===== config.mk =====
export PLATFORM = asap7
export DESIGN_NAME = fetch_unit
export DESIGN_NICKNAME = d
export VERILOG_FILES = /design/src/rtl/fetch_unit.sv
export SDC_FILE = /design/constraint.sdc
export NUM_CORES = 1
export LEC_CHECK = 0
export BUFFER_PORTS_ARGS = -buffer_cell BUFx3_ASAP7_75t_R
export CAP_MARGIN = 20
export CORE_MARGIN = 1.2
export CORE_UTILIZATION = 55
export CORNER = TC
export CTS_CLUSTER_DIAMETER = 50
export CTS_CLUSTER_SIZE = 30
export DETAILED_ROUTE_END_ITERATION = 10
export MAX_ROUTING_LAYER = M5
export PLACE_DENSITY = 0.87
export SETUP_SLACK_MARGIN = 2.0
export SYNTH_ARGS = -nofsm -noshare
export SYNTH_HDL_FRONTEND = slang
export SYNTH_SLANG_ARGS = --single-unit

===== constraint.sdc =====
# times in ps, capacitances in fF
create_clock -name clk -period 790 [get_ports clk]
set_input_delay 39.5 -clock clk [delete_from_list [all_inputs] [get_ports clk]]
set_output_delay 39.5 -clock clk [all_outputs]
set_load 0.5 [all_outputs]

===== src/rtl/fetch_unit.sv =====
// Instruction fetch sequencer: owns the PC, fetches 8-bit instructions over a
// req/ack handshake, holds decoded fields during execution and selects the next PC.
`ifndef OP
`define OP 4
`endif
`ifndef ADD
`define ADD 4'h1
`endif
`ifndef JI
`define JI 4'hC
`endif

module fetch_unit #(
  parameter int OP = `OP,
  parameter int ADDR = 8,
  parameter logic [ADDR-1:0] RESET_PC = '0
) (
  input  logic            clk,
  input  logic            rst,
  output logic            imem_req,
  output logic [ADDR-1:0] imem_addr,
  input  logic            imem_ack,
  input  logic [7:0]      imem_data,
  output logic [OP-1:0]   op,
  output logic [1:0]      ra,
  output logic [1:0]      rb,
  output logic [3:0]      imm,
  output logic            instr_valid,
  input  logic            exec_done,
  input  logic            redirect,
  input  logic [ADDR-1:0] redirect_pc,
  output logic [ADDR-1:0] pc
);

  typedef enum logic {FETCH, ISSUE} state_t;

  state_t          state_reg;
  logic [ADDR-1:0] pc_reg;
  logic [7:0]      ir_reg;
  logic            req_reg;
  logic            valid_reg;
  logic [ADDR-1:0] next_pc;
  logic [3:0]      ir_op;

  assign ir_op = ir_reg[7:4];

  // JI offset is relative to the JI instruction's own address (the current pc).
  always_comb begin
    next_pc = pc_reg + {{(ADDR-1){1'b0}}, 1'b1};
    if (redirect)
      next_pc = redirect_pc;
    else if (ir_op == `JI)
      next_pc = pc_reg + {{(ADDR-4){ir_reg[3]}}, ir_reg[3:0]};
  end

  always_ff @(posedge clk) begin
    if (rst) begin
      state_reg <= FETCH;
      pc_reg    <= RESET_PC;
      ir_reg    <= '0;
      req_reg   <= 1'b0;
      valid_reg <= 1'b0;
    end else begin
      case (state_reg)
        FETCH: begin
          // The request only starts being visible one cycle after reset, so an ack
          // counts only while it is actually asserted.
          if (req_reg && imem_ack) begin
            ir_reg    <= imem_data;
            req_reg   <= 1'b0;
            valid_reg <= 1'b1;
            state_reg <= ISSUE;
          end else begin
            req_reg <= 1'b1;
          end
        end
        ISSUE: begin
          if (exec_done) begin
            pc_reg    <= next_pc;
            valid_reg <= 1'b0;
            req_reg   <= 1'b1;
            state_reg <= FETCH;
          end
        end
        default: state_reg <= FETCH;
      endcase
    end
  end

  assign imem_req    = req_reg;
  assign imem_addr   = pc_reg;
  assign pc          = pc_reg;
  assign op          = OP'(ir_reg[7:4]);
  assign ra          = ir_reg[3:2];
  assign rb          = ir_reg[1:0];
  assign imm         = ir_reg[3:0];
  assign instr_valid = valid_reg;

endmodule


==> results of run 1 <==
==> cells in the final DEF (no fill, tap or decap), drive strengths merged <==
cell type	synthesis	final
OR5	4	4
MAJ	1	1
FA	1	1
OA21	6	6
INV	24	24
BUF	19	55
NOR3	3	3
AND2	6	6
AND3	8	8
AND4	2	2
OA22	1	1
OA211	12	12
AO32	1	1
NAND2	10	10
DFFHQN	19	19
AO221	3	3
OR2	4	4
NOR2	4	4
XOR2	1	1
XNOR2	6	6
OR3	8	8
AOI21	1	1
AND5	2	2
OA31	2	2
OAI21	1	1
AO21	11	11
==> area by class of cell <==
cell class	instances	area, um2
flip-flops and latches	19	5.54
fillers	182	9.05
repair buffers	51	4.45
multi-input cells	98	10.7
inverters	24	1.12
well taps	42	1.22
clock buffers	4	0.656
==> worst max-delay path, cell delays in order, from the launching register on <==
cell and delay (ps):
DFFHQNx1 76, INVx2 18, AND5x1 54, OR2x2 29, FAx1 23, XOR2x2 42, XNOR2x2 35, NAND2x1 10
OA211x2 28, AO21x1 16, AND2x2 19
==> how the worst max path moves through the flow <==
stage | start | depth (start not counted) | endpoint | slack (ps)
3_5_place_dp | ir_reg[6] | 10 | imem_addr[2] | 431
5_1_grt | ir_reg[6] | 10 | imem_addr[2] | 415
4_1_cts | ir_reg[6] | 10 | imem_addr[2] | 427
6_report | ir_reg[6] | 10 | imem_addr[2] | 426
2_1_floorplan | ir_reg[6] | 10 | imem_addr[2] | 448
3_3_place_gp | ir_reg[6] | 10 | imem_addr[2] | 439
==> per-stage QoR <==
step / instances / worst slack, ps
final: 238 / 426
after global routing: 238 / 415
after CTS: 237 / 427
after detailed placement: 233 / 431
after global placement: 233 / 439
after floorplan: 160 / 448
==> metal layers <==
| metal | up-vias | wire length (um) |
|---|---|---|
| M5 | 0 | 21 |
| M3 | 97 | 204 |
| M1 | 609 | - |
| M2 | 794 | 137 |
| M4 | 31 | 38 |
| M7 | - | 0 |
| M6 | 0 | 0 |
==> power by group through the flow <==
stage,Clock [W],Combinational (W),Sequential (W)
final,0.0000263,0.0000144,0.0000324
after detailed placement,0,0.0000143,0.0000336
after global placement,0,0.0000141,0.0000336
after floorplan,0,0.00000891,0.0000332
after global routing,0.0000272,0.0000152,0.0000325
after CTS,0.0000264,0.0000144,0.0000324
==> timing repair <==
| action | in CTS | in global routing |
|---|---|---|
| endpoints found under the hold margin | 0 | 2 |
| hold buffers | 0 | 1 |
| setup endpoints to repair | 0 | 0 |
==> cells by family (layout without fill, tap and decap cells) <==
logic type	after synthesis	count (layout)	share of synthesized area [%]
flops	19	19	29.5
fa+ha+maj	2	2	1.79
buf+inv	43	79	13.4
simple gates	51	51	26.0
xor+xnor	7	7	6.06
compound gates	38	38	23.2
==> results.md, run 1 <==
- Core Area: around 33 um2
- Reg clk slew, reported paths: 38 ps
- Row count: 21
- Post-synthesis average cell area: 0.117 um2
- Worst r2r src: ir_reg[6]
- CP Data Required Time: a little over 800 ps
- M4 global-route usage: 2.93%
- Asr flop ratio synth: 0%
- Hold_sp: imem_data[7]
- Setup_tns: 0 ps
- Status: finished, final reports clean
- Hold Path Class: in -> reg
- CTS tree: done
- Nets@finish: 219
- Skew final: slightly below 5 ps
- Combinational share of power: 19.7%
- Sw Pwr: 0.0000177 W
- Root buffer cell: BUFx2
- Tot Pwr: 0.0000731 W
- Diode count: 0
- Final Util: 72.4%
- Startpoint types: flop
- Primary FF master, synth: DFFHQNx1
- Register area share after synthesis: between 20% and 30%
- Placed cell areas: about 23 um2
- Sequential share of power: 44.3%
- Tmin final: 364 ps
- Fin area: 23.7 um2
- Leading post-synthesis cells by cell area: DFFHQNx1, OA211x2, BUFx2, AO21x1, INVx1
- Port bufs: 50
- GR Util M2: 14.6%
- Die height: about 8.2 um
- Initial cell density of the core: a little under three fifths
- CP arrival: 401 ps
- Total GRT Usage: 9.62%
- Rel. slew slack: 53.2%
- Grt ovf: 0
- Yosys warns: 1
- GR peak layer: M3
- Detailed Routing Iterations Pass 1: 3
- Register bit count reported by yosys: 19
- TritonCTS Buffers: 3
- Most common cell in the synthesized netlist: INVx1
- Unrepaired setup endpoints after global routing: false
- Commonest cells post-synth: INVx1, DFFHQNx1, BUFx2
- I/O pins: 51
- Drt total wl: 401 um
- Sink Count: 19
- Largest fanout on the critical path: 6
- M3 Use GR: 15.9%
- Count of cell types in the netlist: 31
- Critical path class: reg -> reg
- Clock share of power: between 30% and 40%
- Drt first-iter violations: 23
- Area grow syn2layout: 26.2%
- Die area: 67.9 um2
- Maximum VDD drop: 0.00382 V
- Wirelength per Cell: between 1.5 and 2 um
- Fin Hold WS: 14.9 ps
- Pin count of the biggest net entering global routing: 20
- Synth top area share: 29.5%
- Max-slew violation count: 0
- Leakage Power: 24.7 nW
- Power Internal: 0.0000553 W
- Final period utilization: 46.1%
- Netlist Area Pre-Place: 18.8 um2
- DRC: 0
- # resized after CTS: 0
- Worst R2R End: imem_addr[2]
- First-pass GRT wire length: roughly 660 um
- Final Hold Fails: 0
- Skew-Pair Late Insertion Delay: a little under 50 ps
- Fmax: about 2700 MHz
- Reg2Reg Depth: 10
- Element type at the critical path end: flop
- Worst-Margin Slew: 150 ps
- Post-DRT Antenna Nets: 0
- Hold endpoint: ir_reg[7]
- Vias in the first global route: 1547
- Net Sw Frac: about a quarter
- Fraction of layout cells with a size suffix above 1: roughly 50%
- Via-per-instance ratio: roughly 6.4
- Yosys top cell by area: DFFHQNx1
- WHS Path Cells: 2
- Htree depth: 1
- Vias: 1531
- DP HPWL: between 300 and 400 um
- Max-Cap Viols: 0
- Postcts setup bufs: 0
- Pwr Density: 3080 mW/mm2
- Die W: approximately 8 um
- Clock tree buffer depth: 2
- Syn Nets: 182
- Final setup fails: 0
- Post-Synthesis Cells: 160
- RD Place Congestion: roughly 0.5
- Setup slack, reg-to-reg: 426 ps
Power figures use the tool's default switching activity.
==> run 2, diff against run 1 <==
--- a/config.mk
+++ b/config.mk
@@ -8,13 +8,13 @@
 export BUFFER_PORTS_ARGS = -buffer_cell BUFx3_ASAP7_75t_R
 export CAP_MARGIN = 20
 export CORE_MARGIN = 1.2
-export CORE_UTILIZATION = 55
+export CORE_UTILIZATION = 51
 export CORNER = TC
 export CTS_CLUSTER_DIAMETER = 50
 export CTS_CLUSTER_SIZE = 30
 export DETAILED_ROUTE_END_ITERATION = 10
 export MAX_ROUTING_LAYER = M5
-export PLACE_DENSITY = 0.87
+export PLACE_DENSITY = 0.82
 export SETUP_SLACK_MARGIN = 2.0
 export SYNTH_ARGS = -nofsm -noshare
 export SYNTH_HDL_FRONTEND = slang
==> constraint.sdc (replaced) <==
# times in ps, capacitances in fF
create_clock -name clk -period 352 [get_ports clk]
set_input_delay 17.6 -clock clk [delete_from_list [all_inputs] [get_ports clk]]
set_output_delay 17.6 -clock clk [all_outputs]
set_load 0.5 [all_outputs]
==> run 2 against run 1 <==
First-iteration DRC count down 22%. Critical path type unchanged. Utilization up 0.91 points. Power up 110%. Die area up 5.5%. Count of clock-buffer cells in the layout unchanged. Global-route usage about the same. Sequential share of layout area down 1.1 points. Largest power group unchanged. Highest routed layer unchanged. Cell count up 7.6%. Non-clock buffer count up 18. Register-to-register slack worse by 410 ps. Critical path depth down 1. Wire length up 1.5%. Largest cell class unchanged.
==> results.md, run 2 (same netlist as run 1, synthesis figures left out) <==
- Die area: approximately 72 um2
- Reg2Reg Depth: 9
- Fillers: 181
- Largest fanout on the critical path: 4
- M3 wire length: 197 um
- Fraction of layout cells with a size suffix above 1: 54.2%
- Vias in the first global route: 1572
- Rel. slew slack: 53.4%
- M2 Wirelength: 147 um
- RD Place Congestion: 0.550
- Tmin final: about 340 ps
- Setup_tns: 0 ps
- Clock share of power: 27.6%
- # resized after CTS: 0
- Via-per-instance ratio: 6.25
- Area grow syn2layout: 32.6%
- Skew-Pair Late Insertion Delay: 47 ps
- Detailed Routing Iterations Pass 1: 2
- CP arrival: 374 ps
- Diode count: 0
- Worst r2r src: ir_reg[4]
- Max-Cap Viols: 0
- Grt ovf: 0
- Critical path buffers and inverters: 2
- Status: finished, final reports clean
- Most frequent cells in the layout: BUFx3, INVx1, DFFHQNx1
- I/O pins: 51
- Pwr Density: 6030 mW/mm2
- Most common cell after layout, fill and taps aside: BUFx3
- Vias: around 1600
- Final setup fails: 0
- Unrepaired setup endpoints after global routing: false
- Port bufs: 50
- Worst R2R End: imem_addr[6]
- DRC: 0
- Die W: 8.47 um
- Worst-Margin Slew: roughly 150 ps
- Top delay family on crit path: adder cells
- Element type at the critical path end: flop
- Final period utilization: 95.6%
- Root buffer cell: BUFx2
- Pin count of the biggest net entering global routing: 20
- Setup slack, reg-to-reg: 16 ps
- Drt first-iter violations: 18
- Sink Count: 19
- Biggest cell delay along the critical path: 73 ps
- CP max stage cell: DFFHQNx1
- Nets@finish: 237
- M4 WL: 37 um
- Reg clk slew, reported paths: 35 ps
- WHS Path Cells: 4
- Hold Path Class: in -> reg
- Row count: 21
- Combinational share of power: between 20% and 30%
- Core Area: 34.0 um2
- DP HPWL: 324 um
- Maximum VDD drop: 0.00251 V
- Worst-path cell chain: INVx2 -> OR5x1 -> FAx1 -> INVx1 -> MAJx2 -> OA21x2 -> AO21x1 -> XNOR2x2 -> AO32x1
- Final Util: 73.3%
- TritonCTS Buffers: 3
- Hold_sp: redirect_pc[0]
- CP Data Required Time: 390 ps
- Fmax: 2970 MHz
- Drt total wl: 407 um
- Post-DRT Antenna Nets: 0
- Clock tree buffer depth: 2
- Max-slew violation count: 0
- Power Internal: 0.000111 W
- Final Hold Fails: 0
- Initial cell density of the core: 55.3%
- Sequential share of power: 48.0%
- First-pass GRT wire length: about 660 um
- Htree depth: 1
- Startpoint types: flop
- Hold endpoint: imem_addr[0]
- Total GRT Usage: under 10%
- Skew final: between 4 and 5 ps
- Critical path class: reg -> reg
- Net Sw Frac: between 20% and 30%
- Leakage Power: ~26 nW
- Die height: 8.47 um
- Wirelength per Cell: 1.59 um
- CTS tree: done
- Sw Pwr: 0.0000392 W
run 2: power by group through the flow:
| stage | Clock, W | Sequential, W | Combinational [W] |
|---|---|---|---|
| global placement | 0 | 0.0000749 | 0.0000338 |
| global route | 0.0000435 | 0.0000724 | 0.0000386 |
| floorplan | 0 | 0.0000746 | 0.0000200 |
| finish | 0.0000414 | 0.0000721 | 0.0000366 |
| detailed placement | 0 | 0.0000749 | 0.0000341 |
| CTS | 0.0000416 | 0.0000722 | 0.0000364 |
run 2: stage by stage:
stage	power, W	setup WS, ps	hold slack [ps]	std cells	cell area [um2]
after floorplan	0.0000946	9.82	14.8	160	18.8
after global placement	0.000109	17.1	38.2	240	23.6
after detailed placement	0.000109	12.0	38.7	240	23.6
after CTS	0.000150	12.5	2.27	255	24.8
after global routing	0.000154	2.52	1.25	256	24.9
final	0.000150	15.6	2.71	256	24.9
run 2: what timing repair did:
| item | in CTS | in global routing |
|---|---|---|
| hold buffers | 11 | 0 |
| setup buffers | 0 | 1 |
| hold endpoints to repair | 11 | 0 |
| endpoints found under the setup margin | 0 | 1 |
run 2: tightest hold or removal path, stage by stage:
cell and delay, ps:
BUFx3 14, OAI21x1 9, AO221x1 21, INVx1 7
run 2: area by class of cell:
cell class                 count  area (um2)  share of cell area [%]
multi-input combinational     98        10.7                    43.0
timing repair buffer          69        5.88                    23.6
clock buffer                   4       0.423                    1.70
tap                           42        1.22                    4.92
inverter                      24        1.12                    4.51
sequential                    19        5.54                    22.2
run 2: routing by layer:
| metal | vias to the layer above | share of wire (%) | GRT usage (%) |
|---|---|---|---|
| M7 | - | 0 | - |
| M6 | 0 | 0 | - |
| M5 | 0 | 6.1 | 2.99 |
| M4 | 26 | 9.1 | 3.28 |
| M3 | 93 | 48 | 15.1 |
| M2 | 839 | 36 | 14.6 |
| M1 | 643 | - | - |
run 2: how the worst max path moves through the flow:
stage / from / endpoint / slack [ps] / depth (start not counted)
3_5_place_dp: ir_reg[5] / imem_addr[6] / 12 / 9
6_report: ir_reg[4] / imem_addr[6] / 16 / 9
3_3_place_gp: ir_reg[5] / imem_addr[6] / 17 / 9
5_1_grt: ir_reg[4] / imem_addr[6] / 3 / 9
4_1_cts: ir_reg[5] / imem_addr[6] / 13 / 9
2_1_floorplan: ir_reg[6] / imem_addr[2] / 10 / 10
